This design was run with modified .lib files in place of the original ASAP7 PDK's. Gate delays, capacitances and power were changed (see the excerpt below), so these are not the results of the original ASAP7. The PDK's .lef, .gds and wire RC files are unchanged.

--- config.mk ---
export PLATFORM = asap7
export DESIGN_NAME = hilo_muldiv_unit
export DESIGN_NICKNAME = d
export VERILOG_FILES = /design/src/rtl/hilo_muldiv_unit.sv
export SDC_FILE = /design/constraint.sdc
export NUM_CORES = 1
export LEC_CHECK = 0
export BUFFER_PORTS_ARGS = -buffer_cell BUFx2_ASAP7_75t_R
export CAP_MARGIN = 20
export CORE_ASPECT_RATIO = 0.75
export CORE_UTILIZATION = 60
export CORNER = TC
export DETAILED_ROUTE_END_ITERATION = 8
export HOLD_SLACK_MARGIN = 3.0
export MAX_ROUTING_LAYER = M5
export PLACE_DENSITY = 0.82
export SLEW_MARGIN = 5
export SYNTH_ARGS = -nofsm -noshare
export SYNTH_HDL_FRONTEND = slang
export SYNTH_SLANG_ARGS = --single-unit
export TC_NLDM_LIB_FILES = /design/modified/asap7sc7p5t_AO_RVT_TT_nldm_211120.lib /design/modified/asap7sc7p5t_INVBUF_RVT_TT_nldm_220122.lib /design/modified/asap7sc7p5t_OA_RVT_TT_nldm_211120.lib /design/modified/asap7sc7p5t_SIMPLE_RVT_TT_nldm_211120.lib /design/modified/asap7sc7p5t_SEQ_RVT_TT_nldm_220123.lib
--- constraint.sdc ---
# times in ps, capacitances in fF
create_clock -name clk -period 620 [get_ports clk]
set_input_delay 124 -clock clk [delete_from_list [all_inputs] [get_ports clk]]
set_output_delay 124 -clock clk [all_outputs]
set_load 0.5 [all_outputs]
--- src/rtl/hilo_muldiv_unit.sv ---
// Iterative 32-bit multiply/divide unit owning the architectural HI/LO pair.
// Define MULDIV_DIV_EN to build the restoring divider (DIV/DIVU); otherwise they are reserved.
module hilo_muldiv_unit #(
    parameter int WIDTH = 32
) (
    input  logic             clk,
    input  logic             reset,
    input  logic             start,
    input  logic [2:0]       op,
    input  logic [WIDTH-1:0] rs_val,
    input  logic [WIDTH-1:0] rt_val,
    input  logic             hilo_read,
    output logic             busy,
    output logic             stall,
    output logic             done,
    output logic             div_by_zero,
    output logic [WIDTH-1:0] hi,
    output logic [WIDTH-1:0] lo
);

    typedef enum logic [1:0] {
        S_IDLE = 2'd0,
        S_MUL  = 2'd1,
`ifdef MULDIV_DIV_EN
        S_DIV  = 2'd2,
`endif
        S_FIX  = 2'd3
    } state_t;

    state_t               state_q, state_d;
    logic [4:0]           cnt_q, cnt_d;
    logic [2*WIDTH-1:0]   acc_q, acc_d;
    logic [WIDTH-1:0]     a_q, a_d;
    logic [WIDTH-1:0]     b_q, b_d;
    logic                 neg_q, neg_d;
    logic                 done_q, done_d;
    logic [WIDTH-1:0]     hi_q, hi_d;
    logic [WIDTH-1:0]     lo_q, lo_d;

    logic                 signed_op;
    logic [WIDTH-1:0]     rs_mag, rt_mag;
    logic [WIDTH:0]       mul_sum;
    logic [2*WIDTH-1:0]   prod;

`ifdef MULDIV_DIV_EN
    logic                 rneg_q, rneg_d;
    logic                 dz_q, dz_d;
    logic                 isdiv_q, isdiv_d;
    logic                 dbz_q, dbz_d;
    logic [WIDTH-1:0]     dvd_q, dvd_d;
    logic [WIDTH:0]       div_sh, div_tr;
`endif

    assign signed_op = ~op[0];
    assign rs_mag    = (signed_op & rs_val[WIDTH-1]) ? -rs_val : rs_val;
    assign rt_mag    = (signed_op & rt_val[WIDTH-1]) ? -rt_val : rt_val;
    assign mul_sum   = {1'b0, acc_q[2*WIDTH-1:WIDTH]} + {1'b0, a_q & {WIDTH{b_q[0]}}};
    assign prod      = neg_q ? -acc_q : acc_q;

`ifdef MULDIV_DIV_EN
    // Remainder lives in acc[63:32]; dividend bits shift out of b while quotient bits shift in.
    assign div_sh = {acc_q[2*WIDTH-1:WIDTH], b_q[WIDTH-1]};
    assign div_tr = div_sh - {1'b0, a_q};
`endif

    always_comb begin
        state_d = state_q;
        cnt_d   = cnt_q;
        acc_d   = acc_q;
        a_d     = a_q;
        b_d     = b_q;
        neg_d   = neg_q;
        done_d  = 1'b0;
        hi_d    = hi_q;
        lo_d    = lo_q;
`ifdef MULDIV_DIV_EN
        rneg_d  = rneg_q;
        dz_d    = dz_q;
        isdiv_d = isdiv_q;
        dbz_d   = 1'b0;
        dvd_d   = dvd_q;
`endif
        unique case (state_q)
            S_IDLE: begin
                if (start) begin
                    case (op)
                        3'b000, 3'b001: begin
                            a_d     = rs_mag;
                            b_d     = rt_mag;
                            neg_d   = signed_op & (rs_val[WIDTH-1] ^ rt_val[WIDTH-1]);
                            acc_d   = '0;
                            cnt_d   = '0;
`ifdef MULDIV_DIV_EN
                            isdiv_d = 1'b0;
`endif
                            state_d = S_MUL;
                        end
`ifdef MULDIV_DIV_EN
                        3'b010, 3'b011: begin
                            a_d     = rt_mag;
                            b_d     = rs_mag;
                            neg_d   = signed_op & (rs_val[WIDTH-1] ^ rt_val[WIDTH-1]);
                            rneg_d  = signed_op & rs_val[WIDTH-1];
                            dz_d    = (rt_val == '0);
                            dvd_d   = rs_val;
                            isdiv_d = 1'b1;
                            acc_d   = '0;
                            cnt_d   = '0;
                            state_d = S_DIV;
                        end
`endif
                        3'b100:  hi_d = rs_val;
                        3'b101:  lo_d = rs_val;
                        default: ;
                    endcase
                end
            end
            S_MUL: begin
                acc_d = {mul_sum, acc_q[WIDTH-1:1]};
                b_d   = b_q >> 1;
                cnt_d = cnt_q + 5'd1;
                if (cnt_q == 5'd31) state_d = S_FIX;
            end
`ifdef MULDIV_DIV_EN
            S_DIV: begin
                acc_d[2*WIDTH-1:WIDTH] = div_tr[WIDTH] ? div_sh[WIDTH-1:0] : div_tr[WIDTH-1:0];
                b_d   = {b_q[WIDTH-2:0], ~div_tr[WIDTH]};
                cnt_d = cnt_q + 5'd1;
                if (cnt_q == 5'd31) state_d = S_FIX;
            end
`endif
            S_FIX: begin
                hi_d   = prod[2*WIDTH-1:WIDTH];
                lo_d   = prod[WIDTH-1:0];
`ifdef MULDIV_DIV_EN
                if (isdiv_q && dz_q) begin
                    hi_d  = dvd_q;
                    lo_d  = '1;
                    dbz_d = 1'b1;
                end else if (isdiv_q) begin
                    lo_d = neg_q ? -b_q : b_q;
                    hi_d = rneg_q ? -acc_q[2*WIDTH-1:WIDTH] : acc_q[2*WIDTH-1:WIDTH];
                end
`endif
                done_d  = 1'b1;
                state_d = S_IDLE;
            end
            default: state_d = S_IDLE;
        endcase
    end

    always_ff @(posedge clk or negedge reset) begin
        if (!reset) begin
            state_q <= S_IDLE;
            cnt_q   <= '0;
            acc_q   <= '0;
            a_q     <= '0;
            b_q     <= '0;
            neg_q   <= 1'b0;
            done_q  <= 1'b0;
            hi_q    <= '0;
            lo_q    <= '0;
`ifdef MULDIV_DIV_EN
            rneg_q  <= 1'b0;
            dz_q    <= 1'b0;
            isdiv_q <= 1'b0;
            dbz_q   <= 1'b0;
            dvd_q   <= '0;
`endif
        end else begin
            state_q <= state_d;
            cnt_q   <= cnt_d;
            acc_q   <= acc_d;
            a_q     <= a_d;
            b_q     <= b_d;
            neg_q   <= neg_d;
            done_q  <= done_d;
            hi_q    <= hi_d;
            lo_q    <= lo_d;
`ifdef MULDIV_DIV_EN
            rneg_q  <= rneg_d;
            dz_q    <= dz_d;
            isdiv_q <= isdiv_d;
            dbz_q   <= dbz_d;
            dvd_q   <= dvd_d;
`endif
        end
    end

    assign busy  = (state_q != S_IDLE);
    assign stall = busy & (start | hilo_read);
    assign done  = done_q;
    assign hi    = hi_q;
    assign lo    = lo_q;
`ifdef MULDIV_DIV_EN
    assign div_by_zero = dbz_q;
`else
    assign div_by_zero = 1'b0;
`endif

endmodule

--- asap7_excerpts/config.mk ---
# From asap7/config.mk (excerpt)
# A value set with ?= is a default, which the design's own settings replace.
export DONT_USE_CELLS          = *x1p*_ASAP7* *xp*_ASAP7*
export DONT_USE_CELLS          += SDF* ICG*
export IO_PLACER_H             ?= M4
export IO_PLACER_V             ?= M5
export MIN_ROUTING_LAYER       ?= M2
export MIN_CLK_ROUTING_LAYER   ?= M4
export MAX_ROUTING_LAYER       ?= M7
--- asap7_excerpts/tech.lef ---
# From asap7/lef/asap7_tech_1x_201209.lef (excerpt)
LAYER M2
  TYPE ROUTING ;
  DIRECTION HORIZONTAL ;
  WIDTH 0.018 ;
  PITCH 0.045 0.036 ;
END M2
LAYER M3
  TYPE ROUTING ;
  DIRECTION VERTICAL ;
  PITCH 0.036 ;
  WIDTH 0.018 ;
END M3
LAYER M4
  TYPE ROUTING ;
  DIRECTION HORIZONTAL ;
  PITCH 0.048 ;
  WIDTH 0.024 ;
END M4
LAYER M5
  TYPE ROUTING ;
  DIRECTION VERTICAL ;
  PITCH 0.048 ;
  WIDTH 0.024 ;
END M5
LAYER M6
  TYPE ROUTING ;
  DIRECTION HORIZONTAL ;
  PITCH 0.064 ;
  WIDTH 0.032 ;
END M6
LAYER M7
  TYPE ROUTING ;
  DIRECTION VERTICAL ;
  PITCH 0.064 ;
  WIDTH 0.032 ;
  TYPE ROUTING ;
  DIRECTION VERTICAL ;
END M7
# From asap7/lef/asap7sc7p5t_28_R_1x_220121a.lef (excerpt)
SITE asap7sc7p5t
  CLASS CORE ;
  SIZE 0.054 BY 0.270 ;
END asap7sc7p5t
--- asap7_excerpts/setRC.tcl ---
# From asap7/setRC.tcl (excerpt)
# Resistance in kohm and capacitance in fF, per um of wire. Final timing uses extracted values instead.
set_layer_rc -layer M2 -resistance 4.62311E-02 -capacitance 1.84542E-01
set_layer_rc -layer M3 -resistance 3.63251E-02 -capacitance 1.53955E-01
set_layer_rc -layer M4 -resistance 2.03083E-02 -capacitance 1.89434E-01
set_layer_rc -layer M5 -resistance 1.93005E-02 -capacitance 1.71593E-01
set_layer_rc -layer M6 -resistance 1.18619E-02 -capacitance 1.76146E-01
set_layer_rc -layer M7 -resistance 1.25311E-02 -capacitance 1.47030E-01
set_wire_rc -signal -resistance 3.23151E-02 -capacitance 1.73323E-01
set_wire_rc -clock -resistance 5.13971E-02 -capacitance 1.44549E-01
--- asap7_excerpts/modified/cells.lib ---
/* modified .lib (not the original values) */
/* An excerpt, not the whole library; the values are the modified ones that the flow read. Cells:
   for some kinds of gate, the type with the most total area after synthesis (run 1). It also covers
   part of the worst setup path after synthesis (run 1). Delay tables are given for some arcs of
   that path, cut to the rows and columns near its slews and loads. Where several tables fit an
   arc's edges, the slowest sets its delay; tables that set no delay on this path are left out. The
   other tables are samples, cut to their first index points. Units and nominal conditions, the same
   in each file, are given once. Other cells, attributes and tables are omitted. */
/* /design/modified/asap7sc7p5t_AO_RVT_TT_nldm_211120.lib (modified) */
library (asap7sc7p5t_AO_RVT_TT_nldm_211120) {
  delay_model : table_lookup;
  capacitive_load_unit (1,ff);
  leakage_power_unit : "1pW";
  time_unit : "1ps";
  voltage_unit : "1V";
  nom_voltage : 0.7;
  lu_table_template (delay_template_7x7_x1) {
    variable_1 : input_net_transition;
    variable_2 : total_output_net_capacitance;
  }
  cell (AO21x1_ASAP7_75t_R) {
    area : 0.08748;
    pin (Y) {
      direction : output;
      function : "(A1 * A2) + (B)";
      timing () {
        related_pin : "A2";
        timing_sense : positive_unate;
        timing_type : combinational;
        cell_fall (delay_template_7x7_x1) {
          index_1 ("10, 20, 40, 80");
          index_2 ("0.72, 1.44");
          values ( \
            "24.9947, 28.7094", \
            "28.7065, 32.411", \
            "34.7796, 38.6432", \
            "43.2156, 47.2091" \
          );
        }
      }
    }
    pin (A1) {
      direction : input;
      capacitance : 0.561585;
    }
    pin (A2) {
      direction : input;
      capacitance : 0.57572;
    }
    pin (B) {
      direction : input;
      capacitance : 0.576444;
    }
  }
  cell (AOI21x1_ASAP7_75t_R) {
    area : 0.11664;
    leakage_power () {
      value : 104.106;
    }
    pin (Y) {
      direction : output;
      function : "(!A1 * !B) + (!A2 * !B)";
    }
    pin (A1) {
      direction : input;
      capacitance : 1.12365;
    }
    pin (A2) {
      direction : input;
      capacitance : 0.972922;
    }
    pin (B) {
      direction : input;
      capacitance : 1.14571;
    }
  }
}
/* /design/modified/asap7sc7p5t_INVBUF_RVT_TT_nldm_220122.lib (modified) */
library (asap7sc7p5t_INVBUF_RVT_TT_nldm_211120) {
  lu_table_template (delay_template_7x7_x1) {
    variable_1 : input_net_transition;
    variable_2 : total_output_net_capacitance;
  }
  cell (BUFx2_ASAP7_75t_R) {
    area : 0.0729;
    leakage_power () {
      value : 121.419;
    }
    pin (Y) {
      direction : output;
      function : "A";
      timing () {
        related_pin : "A";
        timing_sense : positive_unate;
        timing_type : combinational;
        cell_rise (delay_template_7x7_x1) {
          index_1 ("20, 40");
          index_2 ("5.76, 11.52, 23.04");
          values ( \
            "26.8048, 36.5839, 56.0294", \
            "31.5545, 41.3754, 60.7709" \
          );
        }
      }
    }
    pin (A) {
      direction : input;
      capacitance : 0.528936;
    }
  }
  cell (INVx1_ASAP7_75t_R) {
    area : 0.04374;
    leakage_power () {
      value : 21.9983;
    }
    pin (Y) {
      direction : output;
      function : "!A";
      timing () {
        related_pin : "A";
        timing_sense : negative_unate;
        timing_type : combinational;
        cell_fall (delay_template_7x7_x1) {
          index_1 ("10, 20, 40");
          index_2 ("0.72, 1.44, 2.88, 5.76");
          values ( \
            "6.40181, 8.43247, 12.3145, 20.0438", \
            "8.38806, 11.1007, 15.2734, 22.9885", \
            "11.0133, 14.7928, 20.4041, 29.0907" \
          );
        }
      }
    }
    pin (A) {
      direction : input;
      capacitance : 0.576533;
    }
  }
}
/* /design/modified/asap7sc7p5t_OA_RVT_TT_nldm_211120.lib (modified) */
library (asap7sc7p5t_OA_RVT_TT_nldm_211120) {
  lu_table_template (delay_template_7x7_x1) {
    variable_1 : input_net_transition;
    variable_2 : total_output_net_capacitance;
  }
  power_lut_template (power_template_7x7_x1) {
    variable_1 : input_transition_time;
    variable_2 : total_output_net_capacitance;
  }
  cell (OA211x2_ASAP7_75t_R) {
    area : 0.11664;
    pin (Y) {
      direction : output;
      function : "(A1 * B * C) + (A2 * B * C)";
      timing () {
        related_pin : "A1";
        timing_sense : positive_unate;
        timing_type : combinational;
        cell_fall (delay_template_7x7_x1) {
          index_1 ("10, 20, 40, 80");
          index_2 ("1.44, 2.88");
          values ( \
            "30.9295, 34.6255", \
            "33.1315, 36.8471", \
            "37.8011, 41.4684", \
            "45.4927, 49.3693" \
          );
        }
      }
    }
    pin (A1) {
      direction : input;
      capacitance : 0.468568;
    }
    pin (A2) {
      direction : input;
      capacitance : 0.496232;
    }
    pin (B) {
      direction : input;
      capacitance : 0.37806;
    }
    pin (C) {
      direction : input;
      capacitance : 0.388276;
    }
  }
  cell (OA21x2_ASAP7_75t_R) {
    area : 0.10206;
    leakage_power () {
      value : 149.37;
    }
    pin (Y) {
      direction : output;
      function : "(A1 * B) + (A2 * B)";
      internal_power () {
        related_pin : "B";
        when : "(!A1 * A2)";
        rise_power (power_template_7x7_x1) {
          index_1 ("5, 10, 20");
          index_2 ("1.44, 2.88");
          values ( \
            "0.140738, 0.147539", \
            "0.137738, 0.144334", \
            "0.134347, 0.137401" \
          );
        }
      }
    }
    pin (A1) {
      direction : input;
      capacitance : 0.532497;
    }
    pin (A2) {
      direction : input;
      capacitance : 0.561495;
    }
    pin (B) {
      direction : input;
      capacitance : 0.549748;
    }
  }
}
/* /design/modified/asap7sc7p5t_SIMPLE_RVT_TT_nldm_211120.lib (modified) */
library (asap7sc7p5t_SIMPLE_RVT_TT_nldm_211120) {
  lu_table_template (delay_template_7x7_x1) {
    variable_1 : input_net_transition;
    variable_2 : total_output_net_capacitance;
  }
  power_lut_template (power_template_7x7_x1) {
    variable_1 : input_transition_time;
    variable_2 : total_output_net_capacitance;
  }
  cell (AND2x2_ASAP7_75t_R) {
    area : 0.08748;
    leakage_power () {
      value : 89.8716;
    }
    pin (Y) {
      direction : output;
      function : "(A * B)";
      timing () {
        related_pin : "A";
        timing_sense : positive_unate;
        timing_type : combinational;
        cell_rise (delay_template_7x7_x1) {
          index_1 ("5, 10, 20");
          index_2 ("1.44, 2.88");
          values ( \
            "21.9762, 26.0286", \
            "23.3461, 27.3862", \
            "25.9569, 29.9901" \
          );
        }
      }
    }
    pin (A) {
      direction : input;
      capacitance : 0.468826;
    }
    pin (B) {
      direction : input;
      capacitance : 0.510532;
    }
  }
  cell (FAx1_ASAP7_75t_R) {
    area : 0.20412;
    pin (CON) {
      direction : output;
      function : "(!A * !B) + (!A * !CI) + (!B * !CI)";
      timing () {
        related_pin : "B";
        timing_sense : negative_unate;
        timing_type : combinational;
        when : "(!A * CI)";
        cell_rise (delay_template_7x7_x1) {
          index_1 ("5, 10, 20");
          index_2 ("1.44, 2.88, 5.76, 11.52");
          values ( \
            "27.3251, 39.0048, 62.0945, 108.049", \
            "28.7003, 40.4637, 63.6154, 109.612", \
            "31.9899, 43.7602, 67.0289, 113.218" \
          );
        }
      }
    }
    pin (SN) {
      direction : output;
      function : "(A * B * !CI) + (A * !B * CI) + (!A * B * CI) + (!A * !B * !CI)";
    }
    pin (A) {
      direction : input;
      capacitance : 1.42503;
    }
    pin (B) {
      direction : input;
      capacitance : 1.55743;
    }
    pin (CI) {
      direction : input;
      capacitance : 1.16568;
    }
  }
  cell (MAJx2_ASAP7_75t_R) {
    area : 0.13122;
    leakage_power () {
      value : 121.917;
    }
    pin (Y) {
      direction : output;
      function : "(A * B) + (A * C) + (B * C)";
    }
    pin (A) {
      direction : input;
      capacitance : 0.466142;
    }
    pin (B) {
      direction : input;
      capacitance : 0.879614;
    }
    pin (C) {
      direction : input;
      capacitance : 0.748028;
    }
  }
  cell (NAND2x1_ASAP7_75t_R) {
    area : 0.08748;
    leakage_power () {
      value : 83.9367;
    }
    pin (Y) {
      direction : output;
      function : "(!A) + (!B)";
      timing () {
        related_pin : "A";
        timing_sense : negative_unate;
        timing_type : combinational;
        cell_rise (delay_template_7x7_x1) {
          index_1 ("5, 10");
          index_2 ("0.72, 1.44, 2.88");
          values ( \
            "7.8866, 10.1394, 14.5333", \
            "9.1903, 11.517, 15.8963" \
          );
        }
      }
    }
    pin (A) {
      direction : input;
      capacitance : 0.673324;
    }
    pin (B) {
      direction : input;
      capacitance : 0.673425;
    }
  }
  cell (NOR2x1_ASAP7_75t_R) {
    area : 0.08748;
    leakage_power () {
      value : 77.139;
    }
    pin (Y) {
      direction : output;
      function : "(!A * !B)";
      timing () {
        related_pin : "A";
        timing_sense : negative_unate;
        timing_type : combinational;
        cell_rise (delay_template_7x7_x1) {
          index_1 ("5, 10");
          index_2 ("0.72, 1.44, 2.88");
          values ( \
            "8.64141, 11.2537, 16.3999", \
            "10.0414, 12.6743, 17.8473" \
          );
        }
      }
    }
    pin (A) {
      direction : input;
      capacitance : 0.710966;
    }
    pin (B) {
      direction : input;
      capacitance : 0.722198;
    }
  }
  cell (OR3x1_ASAP7_75t_R) {
    area : 0.08748;
    leakage_power () {
      value : 69.1505;
    }
    pin (Y) {
      direction : output;
      function : "(A) + (B) + (C)";
      timing () {
        related_pin : "B";
        timing_sense : positive_unate;
        timing_type : combinational;
        cell_rise (delay_template_7x7_x1) {
          index_1 ("10, 20, 40, 80");
          index_2 ("0.72, 1.44");
          values ( \
            "15.4084, 18.4463", \
            "18.4104, 21.4694", \
            "22.5203, 25.6099", \
            "28.0139, 31.1294" \
          );
        }
      }
    }
    pin (A) {
      direction : input;
      capacitance : 0.520528;
    }
    pin (B) {
      direction : input;
      capacitance : 0.486695;
    }
    pin (C) {
      direction : input;
      capacitance : 0.486946;
    }
  }
  cell (TIEHIx1_ASAP7_75t_R) {
    area : 0.04374;
    leakage_power () {
      value : 0.438416;
    }
    pin (H) {
      direction : output;
      function : "1";
    }
  }
  cell (XNOR2x2_ASAP7_75t_R) {
    area : 0.16038;
    leakage_power () {
      value : 196.326;
    }
    pin (Y) {
      direction : output;
      function : "(A * B) + (!A * !B)";
      internal_power () {
        related_pin : "B";
        when : "!A";
        rise_power (power_template_7x7_x1) {
          index_1 ("5, 10, 20");
          index_2 ("1.44, 2.88");
          values ( \
            "0.39665, 0.402998", \
            "0.393443, 0.399528", \
            "0.388721, 0.394806" \
          );
        }
      }
    }
    pin (A) {
      direction : input;
      capacitance : 0.826757;
    }
    pin (B) {
      direction : input;
      capacitance : 0.799296;
    }
  }
  cell (XOR2x2_ASAP7_75t_R) {
    area : 0.16038;
    pin (Y) {
      direction : output;
      function : "(A * !B) + (!A * B)";
      timing () {
        related_pin : "B";
        timing_sense : negative_unate;
        timing_type : combinational;
        when : "A";
        cell_rise (delay_template_7x7_x1) {
          index_1 ("10, 20, 40");
          index_2 ("1.44, 2.88, 5.76");
          values ( \
            "26.7344, 29.6911, 34.7532", \
            "29.4367, 32.393, 37.4702", \
            "34.0202, 37.0278, 42.1017" \
          );
        }
      }
    }
    pin (A) {
      direction : input;
      capacitance : 0.782711;
    }
    pin (B) {
      direction : input;
      capacitance : 0.826226;
    }
  }
}
/* /design/modified/asap7sc7p5t_SEQ_RVT_TT_nldm_220123.lib (modified) */
library (asap7sc7p5t_SEQ_RVT_TT_nldm_220123) {
  lu_table_template (delay_template_7x7) {
    variable_1 : input_net_transition;
    variable_2 : total_output_net_capacitance;
  }
  power_lut_template (passive_power_template_7x1) {
    variable_1 : input_transition_time;
  }
  cell (DFFASRHQNx1_ASAP7_75t_R) {
    area : 0.37908;
    leakage_power () {
      value : 141.392;
    }
    pin (QN) {
      direction : output;
      function : "IQN";
      timing () {
        related_pin : "CLK";
        timing_sense : non_unate;
        timing_type : rising_edge;
        cell_rise (delay_template_7x7) {
          index_1 ("5, 10");
          index_2 ("0.72, 1.44, 2.88");
          values ( \
            "55.9017, 61.5551, 70.8517", \
            "57.7817, 63.4332, 72.7361" \
          );
        }
      }
    }
    pin (CLK) {
      direction : input;
      capacitance : 0.435125;
      internal_power () {
        when : "(!D * !RESETN * !SETN * !QN)";
        rise_power (passive_power_template_7x1) {
          index_1 ("5, 10, 20");
          values ( \
            "0.232302, 0.229774, 0.225528" \
          );
        }
      }
    }
    pin (D) {
      direction : input;
      capacitance : 0.527978;
    }
    pin (RESETN) {
      direction : input;
      capacitance : 0.695403;
    }
    pin (SETN) {
      direction : input;
      capacitance : 1.01468;
    }
    ff (IQN,IQNN) {
      clear : "!SETN";
      clocked_on : "CLK";
      next_state : "!D";
      preset : "!RESETN";
    }
  }
}
Results with the modified .lib:
Word-level counts from Yosys, hierarchy flattened
Index checks and enable logic that the tools add are counted.
{"block": "totals", "out_inout_bits": 68, "input_bits": 71, "reg_bits": 201}
{"block": "op_classes", "mux": 23, "add_sub_neg": 5, "n_eq_ne": 11, "n_reduce_logical": 11, "bitwise_logic": 8}
{"cell": "$mux W32", "count": 8}
{"cell": "$mux W64", "count": 3}
{"cell": "$pmux W32 S2", "count": 3}
{"cell": "$pmux W64 S2", "count": 1}
{"cell": "$neg A32 Y32", "count": 2}
{"cell": "$neg A64 Y64", "count": 1}
{"cell": "$add A32 B32 Y33", "count": 1}
{"cell": "$and A32 B32 Y32", "count": 1}
{"cell": "$reduce_and A3 Y1", "count": 5}
{"cell": "$mux W5", "count": 2}
{"cell": "$pmux W5 S2", "count": 1}
{"cell": "$eq A3 B3 Y1 const B", "count": 2}
{"cell": "$mux W2", "count": 3}
{"cell": "$ne A2 B1 Y1 const B", "count": 3}
{"cell": "$reduce_bool A2 Y1", "count": 3}
{"cell": "$add A5 B1 Y5 const B", "count": 1}
{"cell": "$eq A5 B5 Y1 const B", "count": 1}
{"cell": "$and A1 B1 Y1", "count": 4}
{"cell": "$ne A2 B2 Y1 const B", "count": 2}
{"cell": "$pmux W2 S2", "count": 1}
{"cell": "$eq A3 B1 Y1 const B", "count": 1}
{"cell": "$logic_not A3 Y1", "count": 1}
{"cell": "$eq A2 B1 Y1 const B", "count": 1}
{"cell": "$eq A2 B2 Y1 const B", "count": 1}
{"cell": "other kinds (6)", "count": 6}

Logic depth before layout (Yosys ltp)
Gate-level depths: netlist (run 1).
{"block": "logic_depth", "depth_word": 6, "depth_mapped": 16, "ltp_nobuf": 11}

Least setup slack after synthesis (run 1)
Ideal clock, no wire load.
{"block": "synth_path", "kind": "flip-flop to flip-flop", "from": "register b_q[0]", "to": "register acc_q[49]", "required_time_ps": 593.8, "slack_ps": 47.3, "period_less_slack_ps": 572.7, "n_path_buf": 5, "t_arrival_ps": 546.4, "stages_incl_launch_ff": 17, "path_cell_list": "DFFASRHQNx1 > BUFx3 > BUFx3 > BUFx3 > BUFx2 > BUFx2 > OR3x1 > INVx1 > FAx1 > AO21x1 > AOI211x1 > OA211x2 > OA211x2 > AO222x2 > AO21x1 > XOR2x2 > AO32x1"}
{"block": "synth_via", "elab_chain_cells": 3}
{"element": "from (decl)", "line": "34", "source": "logic [WIDTH-1:0] b_q, b_d;"}
{"element": "from (signal assigned)", "line": "158", "source": "b_q <= '0;"}
{"element": "from (signal assigned)", "line": "175", "source": "b_q <= b_d;"}
{"element": "$and A32 B32 Y32", "line": "57", "source": "assign mul_sum = {1'b0, acc_q[2*WIDTH-1:WIDTH]} + {1'b0, a_q & {WIDTH{b_q[0]}}};"}
{"element": "$add A32 B32 Y33", "line": "57"}
{"element": "$pmux W64 S2", "line": "83", "source": "unique case (state_q)"}
{"element": "to (signal assigned)", "line": "156", "source": "acc_q <= '0;"}
{"element": "to (signal assigned)", "line": "173", "source": "acc_q <= acc_d;"}
{"element": "to (decl)", "line": "32", "source": "logic [2*WIDTH-1:0] acc_q, acc_d;"}
No other way between the ends.
A chain may end at the register's enable or synchronous reset.

Worst setup path after layout (run 1)
{"block": "layout_path", "from": "register acc_q[32]", "to": "register acc_q[49]"}
{"block": "layout_via", "elab_chain_cells": 2}
{"element": "$add A32 B32 Y33", "line": "57"}
{"element": "$pmux W64 S2", "line": "83"}
No other way between the ends.

Cells and area after synthesis (run 1), for the excerpt's cell types
{"cell": "DFFASRHQNx1", "count": 201, "area_um2": 76.195}
{"cell": "XNOR2x2", "count": 130, "area_um2": 20.849}
{"cell": "OA21x2", "count": 109, "area_um2": 11.125}
{"cell": "NAND2x1", "count": 117, "area_um2": 10.235}
{"cell": "BUFx2", "count": 140, "area_um2": 10.206}
{"cell": "AOI21x1", "count": 81, "area_um2": 9.448}
{"cell": "OA211x2", "count": 80, "area_um2": 9.331}
{"cell": "AO21x1", "count": 99, "area_um2": 8.661}
{"cell": "AND2x2", "count": 66, "area_um2": 5.774}
{"cell": "XOR2x2", "count": 35, "area_um2": 5.613}
{"cell": "INVx1", "count": 123, "area_um2": 5.380}
{"cell": "NOR2x1", "count": 51, "area_um2": 4.461}
{"cell": "OR3x1", "count": 51, "area_um2": 4.461}
{"cell": "MAJx2", "count": 15, "area_um2": 1.968}
{"cell": "FAx1", "count": 1, "area_um2": 0.204}
{"cell": "TIEHIx1", "count": 1, "area_um2": 0.044}
{"cell": "other types (24)", "count": 387, "area_um2": 45.271}
{"cell": "all cells", "count": 1687, "area_um2": 229.227}

Worst setup path after synthesis (run 1), arc by arc
Ideal clock, no wire load.
{"block": "synth_path_start", "kind": "flip-flop to flip-flop", "launch_clk_at_ps": 0.0}
{"cell": "DFFASRHQNx1", "pins": "CLK -> QN", "edge_in_out": "rise -> rise", "input_slew_ps": 0.0, "load_cap_fF": 1.68, "arc_delay_ps": 61.2, "t_out_ps": 61.2}
{"cell": "BUFx3", "pins": "A -> Y", "edge_in_out": "rise -> rise", "input_slew_ps": 31.1, "load_cap_fF": 5.10, "arc_delay_ps": 24.6, "t_out_ps": 85.8}
{"cell": "BUFx3", "pins": "A -> Y", "edge_in_out": "rise -> rise", "input_slew_ps": 16.6, "load_cap_fF": 7.18, "arc_delay_ps": 23.6, "t_out_ps": 109.5}
{"cell": "BUFx3", "pins": "A -> Y", "edge_in_out": "rise -> rise", "input_slew_ps": 21.4, "load_cap_fF": 6.94, "arc_delay_ps": 24.6, "t_out_ps": 134.1}
{"cell": "BUFx2", "pins": "A -> Y", "edge_in_out": "rise -> rise", "input_slew_ps": 20.8, "load_cap_fF": 6.34, "arc_delay_ps": 28.0, "t_out_ps": 162.0}
{"cell": "BUFx2", "pins": "A -> Y", "edge_in_out": "rise -> rise", "input_slew_ps": 26.7, "load_cap_fF": 7.30, "arc_delay_ps": 31.0, "t_out_ps": 193.1}
{"cell": "OR3x1", "pins": "B -> Y", "edge_in_out": "rise -> rise", "input_slew_ps": 30.4, "load_cap_fF": 1.08, "arc_delay_ps": 22.1, "t_out_ps": 215.1}
{"cell": "INVx1", "pins": "A -> Y", "edge_in_out": "rise -> fall", "input_slew_ps": 13.5, "load_cap_fF": 1.56, "arc_delay_ps": 9.7, "t_out_ps": 224.8}
{"cell": "FAx1", "pins": "B -> CON", "edge_in_out": "fall -> rise", "input_slew_ps": 11.4, "load_cap_fF": 3.35, "arc_delay_ps": 44.7, "t_out_ps": 269.5}
{"cell": "AO21x1", "pins": "A2 -> Y", "edge_in_out": "rise -> rise", "input_slew_ps": 79.1, "load_cap_fF": 0.97, "arc_delay_ps": 39.2, "t_out_ps": 308.7}
{"cell": "AOI211x1", "pins": "C -> Y", "edge_in_out": "rise -> fall", "input_slew_ps": 18.1, "load_cap_fF": 2.01, "arc_delay_ps": 20.3, "t_out_ps": 328.9}
{"cell": "OA211x2", "pins": "A1 -> Y", "edge_in_out": "fall -> fall", "input_slew_ps": 61.7, "load_cap_fF": 1.39, "arc_delay_ps": 41.9, "t_out_ps": 370.8}
{"cell": "OA211x2", "pins": "A1 -> Y", "edge_in_out": "fall -> fall", "input_slew_ps": 14.5, "load_cap_fF": 1.93, "arc_delay_ps": 33.2, "t_out_ps": 404.0}
{"cell": "AO222x2", "pins": "A1 -> Y", "edge_in_out": "fall -> fall", "input_slew_ps": 16.2, "load_cap_fF": 2.43, "arc_delay_ps": 59.0, "t_out_ps": 463.0}
{"cell": "AO21x1", "pins": "A2 -> Y", "edge_in_out": "fall -> fall", "input_slew_ps": 23.8, "load_cap_fF": 0.82, "arc_delay_ps": 30.4, "t_out_ps": 493.4}
{"cell": "XOR2x2", "pins": "B -> Y", "edge_in_out": "fall -> rise", "input_slew_ps": 13.1, "load_cap_fF": 0.47, "arc_delay_ps": 25.6, "t_out_ps": 518.9}
{"cell": "AO32x1", "pins": "A3 -> Y", "edge_in_out": "rise -> rise", "input_slew_ps": 6.7, "load_cap_fF": 0.53, "arc_delay_ps": 27.5, "t_out_ps": 546.4}
{"block": "synth_path_end", "t_arrival_ps": 546.4, "required_time_ps": 593.8, "slack_ps": 47.3}

Results with the modified .lib:
==> run metrics, run 1 <==
Setup Skew about 7 ps; peak supply drop 5.630 mV; layout cell share with drive strength beyond 1 0.3538; vias post-DR roughly 18000; post-DP HPWL between 4 and 5 mm; status completed; highest net fanout along the worst path 11; Worst-Skew Late Latency 69 ps; relative slew slack 0.3032; Post-Syn Area per Cell ~0.14 sq um; Final Hold Violating Endpoints 0; Die Ht between 15 and 20 um; CP Class reg2reg; diode count 0; Placed Area approximately 240 sq um; M3 WL ~2.5 mm; core area 377.0 sq um; Most used DFF post-synth DFFASRHQNx1; final period utilization 0.8201; H-tree lvl count 1; utilization after layout 0.6575; CP arrival between 500 and 600 ps; # setup viols final 0; # DRC 0; initial DRC count 639; Final ANT Viol Nets 0; # rows between 60 and 70; Total Routing Usage GR 0.1807; synth warn 1; Worst path max stage delay approximately 100 ps; number of distinct library cells after synthesis 40; clock slew at reported path FFs roughly 15 ps; area grow syn2layout 8.122%; top-area cell type share of the netlist area 0.3324; final setup margin 111.5 ps; DR WL M4 approximately 1.0 mm; Max Clk Rate ~2000 MHz; critical path required time between 600 and 700 ps; first-pass GRT wire length 8.349 mm; # hold bufs at CTS 0; setup TNS 0 ps; I/O pins about 140; cells after synthesis ~1700; clk buf depth 3; CTS tree built; Initial Util 0.6081; total power 0.002590 W; Tightest Pin Transition around 220 ps; GRT Residual Overflow 0; Max-cap violations 0; Worst Hold Class reg2reg; WL per Instance 2.699 um; Post-Place Setup Slack 94.59 ps; GP Congestion 0.7423; count leader, synth DFFASRHQNx1; list of most frequent post-synthesis cells DFFASRHQNx1, BUFx2, XNOR2x2; RSZ-0062 raised after global routing no; Final min period 508.5 ps; largest net degree at the start of global routing slightly above 80; Worst Setup End Kind flop; Die W roughly 25 um; PD cells between 10000 and 15000 nW/um^2; total clock sinks 201; sequential share of the synthesized area 0.3324; critical path cell sequence OR3x1 -> INVx1 -> FAx1 -> AO21x1 -> AOI211x1 -> OA211x2 -> OA211x2 -> AO222x2 -> AO21x1 -> XOR2x2 -> AO32x1; leakage approximately 130 nW; top post-synthesis cells by area DFFASRHQNx1, XNOR2x2, OA21x2, NAND2x1, BUFx2; WL M2 1.834 mm; FFs w/ async S/R, synth 1.000; 1st-pass router iterations 4; Port-buffer cells around 140; #FFs+latches synth around 200; final instance area between 200 and 250 sq um; Resize count post-CTS 0; clk root buf BUFx8; Setup Buffers After CTS 0; Nets roughly 2000; WL final approximately 5.5 mm; Post-Syn Area around 230 sq um; vias in the first global route about 15000; Slew Viols, Final 0; clock buffer count from CTS 13; Die ar. ~470 sq um; Startpoint Class flop; Via density 8.616; CP max stage cell DFFASRHQNx1; Synth area leader DFFASRHQNx1
[cell usage in the layout, fill, tap and decap left out, types with 4 or more instances in the layout]
cell | Yosys | routed
AND3x1 | 56 | 56
BUFx8 | 0 | 4
AND5x1 | 20 | 20
AO221x1 | 10 | 10
OR5x1 | 7 | 7
OAI21x1 | 48 | 48
AND2x2 | 66 | 66
BUFx2 | 140 | 137
XNOR2x2 | 130 | 130
AOI21x1 | 81 | 81
AND4x1 | 50 | 50
DFFASRHQNx1 | 201 | 201
OR2x2 | 46 | 46
AOI22x1 | 4 | 4
AO31x2 | 4 | 4
NAND2x1 | 117 | 117
TIEHIx1 | 1 | 201
OR4x1 | 26 | 26
AOI211x1 | 13 | 13
NOR2x1 | 51 | 51
BUFx3 | 3 | 13
AO21x1 | 99 | 99
OA211x2 | 80 | 80
OA22x2 | 5 | 5
XOR2x2 | 35 | 35
MAJx2 | 15 | 15
INVx1 | 123 | 121
OA21x2 | 109 | 109
OAI22x1 | 46 | 46
BUFx6f | 0 | 7
BUFx16f | 0 | 10
AO32x1 | 29 | 29
OR3x1 | 51 | 51
NOR3x1 | 6 | 6
[flip-flops by register name, indices dropped and copies added (netlist names)]
name and cells:
a_q 32, cnt_q 5, done 1, hi 32, neg_q 1, b_q 32
acc_q 64, lo 32, state_q 2
[through the flow]
stage                     hold WS, ps  cells
after floorplan                 57.23   1887
after global placement          58.69   2025
after detailed placement        59.42   2025
after CTS                       58.96   2046
after global routing            60.39   2046
final                           58.76   2046
[critical path, delay by kind of cell (launching register included)]
| kind | cells | cell delay [ps] |
|---|---|---|
| AO/OA/AOI/OAI | 7 | 263 |
| XOR/XNOR | 1 | 26 |
| AND/OR/NAND/NOR | 1 | 31 |
| buffers and inverters | 1 | 11 |
| flip-flops | 1 | 103 |
| adder cells (fa/ha/maj) | 1 | 50 |
[layout make-up]
| class | count | area [sq um] |
|---|---|---|
| multi-input cells | 1218 | 137.1 |
| repair buffers | 157 | 12.17 |
| clock buffers | 15 | 3.980 |
| well taps | 124 | 3.616 |
| tie cells | 202 | 8.835 |
| fillers | 1934 | 129.1 |
| flip-flops and latches | 201 | 76.20 |
| clock inverters | 6 | 0.5395 |
| inverters | 123 | 5.409 |
[kinds of logic (layout without fill, tap and decap cells)]
logic type               count (synthesis)  in the layout  synth area share
AO/OA/AOI/OAI                          537            537            0.2711
XOR/XNOR                               165            165            0.1154
adder cells (fa/ha/maj)                 16             16          0.009477
buffers and inverters                  266            301           0.06914
flip-flops                             201            201            0.3324
other                                    2            202         0.0003816
AND/OR/NAND/NOR                        500            500            0.2020
[power breakdown]
| part | internal (W) | switching (W) | total [W] | leakage, nW |
|---|---|---|---|---|
| sequential | 0.000522 | 0.000257 | 0.000780 | 16.9 |
| clock | 0.000207 | 0.000138 | 0.000345 | 5.74 |
| combinational | 0.000812 | 0.000654 | 0.00147 | 104 |
[path summary, 6_finish.rpt]
path,endpoint,slack [ps],cells past startpoint,start
max,acc_q[49]$_DFFE_PN0P_,112,11,acc_q[32]$_DFFE_PN0P_
min reg2reg,b_q[18]$_DFFE_PN0P_,59,1,b_q[18]$_DFFE_PN0P_
max reg2reg,acc_q[49]$_DFFE_PN0P_,112,11,acc_q[32]$_DFFE_PN0P_
min,b_q[18]$_DFFE_PN0P_,59,1,b_q[18]$_DFFE_PN0P_
max in group asynchronous,hi[28]$_DFFE_PN0P_,378,2,reset
min in group asynchronous,lo[7]$_DFFE_PN0P_,63,1,reset
[metal layers]
layer | part of all wire | track usage | up-vias
M1 | - | - | 6196
M2 | 0.33 | 0.3467 | 9549
M3 | 0.46 | 0.2595 | 1715
M4 | 0.19 | 0.05747 | 169
M5 | 0.022 | 0.01826 | 0
M6 | 0 | - | 0
M7 | 0 | - | -
No activity file was read; power rests on OpenSTA's default activity.
==> run 2: changes to the inputs <==
CORE_UTILIZATION = 56   (was 60)
PLACE_DENSITY = 0.8   (was 0.82)
clock period = 450 ps   (was 620 ps; I/O delays follow)
Results with the modified .lib:
==> run 2 against run 1 <==
The run now ends with max-slew violations, negative setup slack unresolved. Sequential share of layout area fell by 1.1 points. Fmax rose by 11%. Final cell count rose by 5.1%. Global-route usage fell by 0.29 points. Critical path depth fell by 2. Die area rose by 6.5%. Via count rose by 3.0%. Largest cell class unchanged.
==> run metrics, run 2 (synthesized netlist as in run 1, its figures left out) <==
status complete, but fails checks; failing checks max-slew violations, negative setup slack; RSZ-0062 raised after global routing yes; vias post-DR around 18000; utilization after layout 0.6378; critical path required time just under 500 ps; Die Ht ~20 um; Worst Setup End Kind flop; CP arrival 506 ps; first-pass GRT wire length ~8.7 mm; leakage between 100 and 150 nW; # hold bufs at CTS 0; clk root buf BUFx8; Max Clk Rate about 2200 MHz; Die ar. approximately 500 sq um; vias in the first global route ~16000; Die W roughly 25 um; GRT Residual Overflow 0; PD cells ~15000 nW/um^2; R2R depth 9; final period utilization 1.019; Placed Instances approximately 2100; Setup Skew slightly above 6 ps; relative slew slack -0.1071; I/O pins 139; Final ANT Viol Nets 0; WL final 5.748 mm; total power 0.003758 W; max reg flops 64; Nets ~2100; Port-buffer cells roughly 140; Post-Place Setup Slack -17.95 ps; post-DP HPWL 4.340 mm; layout cell share with drive strength beyond 1 0.3870; largest net degree at the start of global routing 73; Initial Util 0.5686; 1st-pass router iterations 4; # setup viols final 5; clock slew at reported path FFs 13 ps; Layout Cells excl Fill 2151; # rows 64; hold slack about 23 ps; initial DRC count roughly 550; worst r2r src b_q[0]$_DFFE_PN0P_; Final min period 458.7 ps; GP Congestion roughly 0.72; area grow syn2layout 12.15%; total clock sinks 201; CP max stage cell DFFASRHQNx1; diode count 0; Startpoint Class flop; CTS tree built; largest reg by FF count acc_q; Total Routing Usage GR 0.1777; clock buffer count from CTS 13; CP Class reg2reg; Worst path max stage delay about 75 ps; Final Hold Violating Endpoints 0; # DRC 0; commonest cells after routing, fill and taps aside DFFASRHQNx1, TIEHIx1, BUFx2, XNOR2x2, INVx1; CP most frequent cell AND4x1; Slew Viols, Final 42; Via density roughly 8.4; clk buf depth 3; Worst Hold Class in2async; critical path cell sequence BUFx5 -> OR3x1 -> AND4x1 -> AND3x1 -> AND4x1 -> AND2x2 -> AO211x2 -> AO21x1 -> AO221x1; Worst-Skew Late Latency about 68 ps; H-tree lvl count 1; Tightest Pin Transition about 350 ps; peak supply drop between 4 and 5 mV; Max-cap violations 0; core area 403.1 sq um; highest net fanout along the worst path 56; Reg2Reg Setup Slack -9 ps; final setup margin -8.740 ps; reg2reg end acc_q[62]$_DFFE_PN0P_; WL per Instance ~2.7 um
run 2: changes by cell type in the layout (fill, tap and decap cells not counted), sizes merged:
cell and change:
BUF +102, INV -1
run 2: layout make-up:
class / instances / area [sq um]
clock buffer: 15 / 4.010
clock inverter: 5 / 0.3645
fill: 1963 / 146.0
inverter: 123 / 5.409
multi-input combinational: 1218 / 137.1
sequential: 201 / 76.20
tap: 128 / 3.732
tie: 202 / 8.835
timing repair buffer: 259 / 21.42
run 2: worst max-delay path by stage:
| stage | from | endpoint | slack, ps | depth (start not counted) |
|---|---|---|---|---|
| finish | b_q[0]$_DFFE_PN0P_ | acc_q[62]$_DFFE_PN0P_ | -9 | 9 |
| global placement | b_q[0]$_DFFE_PN0P_ | acc_q[49]$_DFFE_PN0P_ | -5 | 11 |
| floorplan | b_q[0]$_DFFE_PN0P_ | acc_q[49]$_DFFE_PN0P_ | -76 | 16 |
| detailed placement | b_q[0]$_DFFE_PN0P_ | acc_q[49]$_DFFE_PN0P_ | -18 | 11 |
| CTS | b_q[0]$_DFFE_PN0P_ | acc_q[62]$_DFFE_PN0P_ | -1 | 9 |
| global route | b_q[0]$_DFFE_PN0P_ | acc_q[62]$_DFFE_PN0P_ | -18 | 9 |
run 2: routing by layer:
metal,up-vias,global-route usage,wire length [um]
M7,-,-,0
M6,0,-,0
M5,0,0.01461,110
M4,169,0.05925,1025
M3,1673,0.2630,2691
M2,9922,0.3324,1921
M1,6399,-,-
run 2: power by group:
part           internal (W)  switching [W]  leakage, nW  total, W
logic               0.00127        0.00107          118   0.00234
registers          0.000719       0.000228         16.9  0.000947
clock network      0.000285       0.000186         5.69  0.000471
run 2: per-stage QoR:
| step | cell area, sq um | setup TNS [ps] |
|---|---|---|
| finish | 257.1 | -13.38 |
| global route | 257.1 | -112.6 |
| CTS | 256.4 | -1.028 |
| detailed placement | 251.8 | -83.82 |
| global placement | 251.8 | -9.180 |
| floorplan | 238.6 | -531.7 |
run 2: critical path: cells and delay by family (launching register included):
kind                   cells  cell delay, ps
and+or+nand+nor            5             192
AOI/OAI and AO/OA          3              93
DFF                        1              75
buffers and inverters      1              45
run 2: repair_timing:
item	CTS	global route
setup endpoints to repair	9	16
pin swaps	4	13
gates cloned	0	0
setup buffers	3	7
gates resized for setup	2	3
==> run 3: changes to the inputs <==
CORE_UTILIZATION = 55   (was 56)
PLACE_DENSITY = 0.79   (was 0.8)
Results with the modified .lib:
==> run 3 against run 2 <==
The run now ends clean. Highest routed layer unchanged. Register-to-register slack gained 10 ps. Wire length is 1.6% lower. Sequential share of layout area about the same. First-iteration DRC count down 5.3%. Critical endpoint unchanged. Largest cell class unchanged. Sequential power down 0.6%. Combinational power about the same. Setup slack gained 10 ps.
==> run metrics, run 3 (synthesized netlist as in run 1, its figures left out) <==
post-DP HPWL 4.195 mm; GRT Residual Overflow 0; first-pass GRT wire length 8.556 mm; CP bufs+invs 2; 1st-pass router iterations 4; Setup Skew ~6.7 ps; critical path cell sequence BUFx3 -> BUFx12f -> OA21x2 -> OR4x1 -> OR4x1 -> AO221x1 -> AOI21x1 -> AO211x2 -> AO21x1 -> AO221x1; Max-cap violations 0; relative slew slack 0.1571; PD cells approximately 15000 nW/um^2; area grow syn2layout 12.15%; Die Ht 19.68 um; vias post-DR between 15000 and 20000; layout cell share with drive strength beyond 1 0.3844; CP Class reg2reg; Crit path depth 10; diode count 0; WL per Instance 2.637 um; total clock sinks 201; fillers 2111; Nets approximately 2100; vias in the first global route 15649; H-tree lvl count 1; Worst-Skew Late Latency a little under 70 ps; Port-buffer cells about 140; final period utilization 0.9969; M2 Usage GRT 0.3303; # setup viols final 0; Layout Cells excl Fill 2146; highest net fanout along the worst path 20; Die W ~26 um; # hold bufs at CTS 0; largest net degree at the start of global routing 72; leakage 139.1 nW; I/O pins 139; RSZ-0062 raised after global routing yes; Placed Instances roughly 2100; WL final approximately 5.7 mm; routing usage on M3 0.2514; commonest cells after routing, fill and taps aside DFFASRHQNx1, TIEHIx1, BUFx2, XNOR2x2, INVx1; CTS tree built; setup TNS 0 ps; Worst Hold Class in2async; # rows 65; Via density around 8.3; Initial Util 0.5548; core area 413.2 sq um; Worst path max stage delay approximately 70 ps; Slew Viols, Final 0; clk buf depth 3; Max Clk Rate 2229 MHz; initial DRC count a little over 500; most crowded layer after global routing M2; clock slew at reported path FFs approximately 14 ps; largest reg by FF count acc_q; Die ar. 503.3 sq um; crit-path leading delay family compound AO/OA/AOI/OAI gates; peak supply drop about 4.9 mV; Worst Setup End Kind flop; CP arrival a little under 500 ps; GP Congestion about 0.7; clk root buf BUFx8; Tightest Pin Transition about 270 ps; Final Hold Violating Endpoints 0; Startpoint Class flop; max reg flops 64; R2R depth 10; status completed; M4 usage 0.05414; clock buffer count from CTS 13; Final ANT Viol Nets 0; critical path required time just under 500 ps; Total Routing Usage GR 0.1724; # DRC 0; CP max stage cell DFFASRHQNx1; Final min period ~450 ps
run 3: changes by cell type in the layout (fill, tap and decap cells not counted), sizes merged:
cell | previous run | this run
BUF | 274 | 266
CKINVDC | 0 | 1
run 3: final timing paths:
check | startpoint | end | slack, ps
max reg2reg | b_q[0]$_DFFE_PN0P_ | acc_q[62]$_DFFE_PN0P_ | 1
min | reset | a_q[8]$_DFFE_PN0P_ | 23
min reg2reg | b_q[26]$_DFFE_PN0P_ | b_q[26]$_DFFE_PN0P_ | 58
min in group clk | op[0] | neg_q$_DFFE_PN0P_ | 44
max | b_q[0]$_DFFE_PN0P_ | acc_q[62]$_DFFE_PN0P_ | 1
max in group asynchronous | reset | a_q[20]$_DFFE_PN0P_ | 273
run 3: timing repair:
item	4_1_cts	5_1_grt
setup endpoints to repair	3	7
setup buffers	1	8
gates resized for setup	1	2
pin swaps	2	16
run 3: layout make-up:
cell class / count / area, sq um / share of cell area
multi-input combinational: 1218 / 137.1 / 0.5333
sequential: 201 / 76.20 / 0.2964
timing repair buffer: 251 / 20.82 / 0.08099
tie: 202 / 8.835 / 0.03437
inverter: 123 / 5.409 / 0.02104
clock buffer: 15 / 4.112 / 0.01599
tap: 130 / 3.791 / 0.01475
clock inverter: 6 / 0.8019 / 0.003119
run 3: metrics by stage:
step	utilization	worst slack [ps]	hold slack [ps]	cell area [sq um]	power, W
after global placement	0.6080	3.201	58.87	251.2	0.003202
final	0.6222	1.412	23.15	257.1	0.003772
after detailed placement	0.6080	-2.428	59.21	251.2	0.003232
after CTS	0.6201	3.002	36.68	256.2	0.003729
after global routing	0.6222	-3.168	28.65	257.1	0.003884
after floorplan	-	-76.21	57.23	238.6	0.002796
run 3: per-layer routing:
metal	wire length (um)	vias up
M4	1100	120
M5	117	0
M3	2598	1711
M1	-	6384
M7	0	-
M2	1842	9627
M6	0	0
run 3: report_power, final:
group / internal, W / switching [W]
registers: 0.000719 / 0.000223
logic: 0.00128 / 0.00106
clock network: 0.000298 / 0.000196
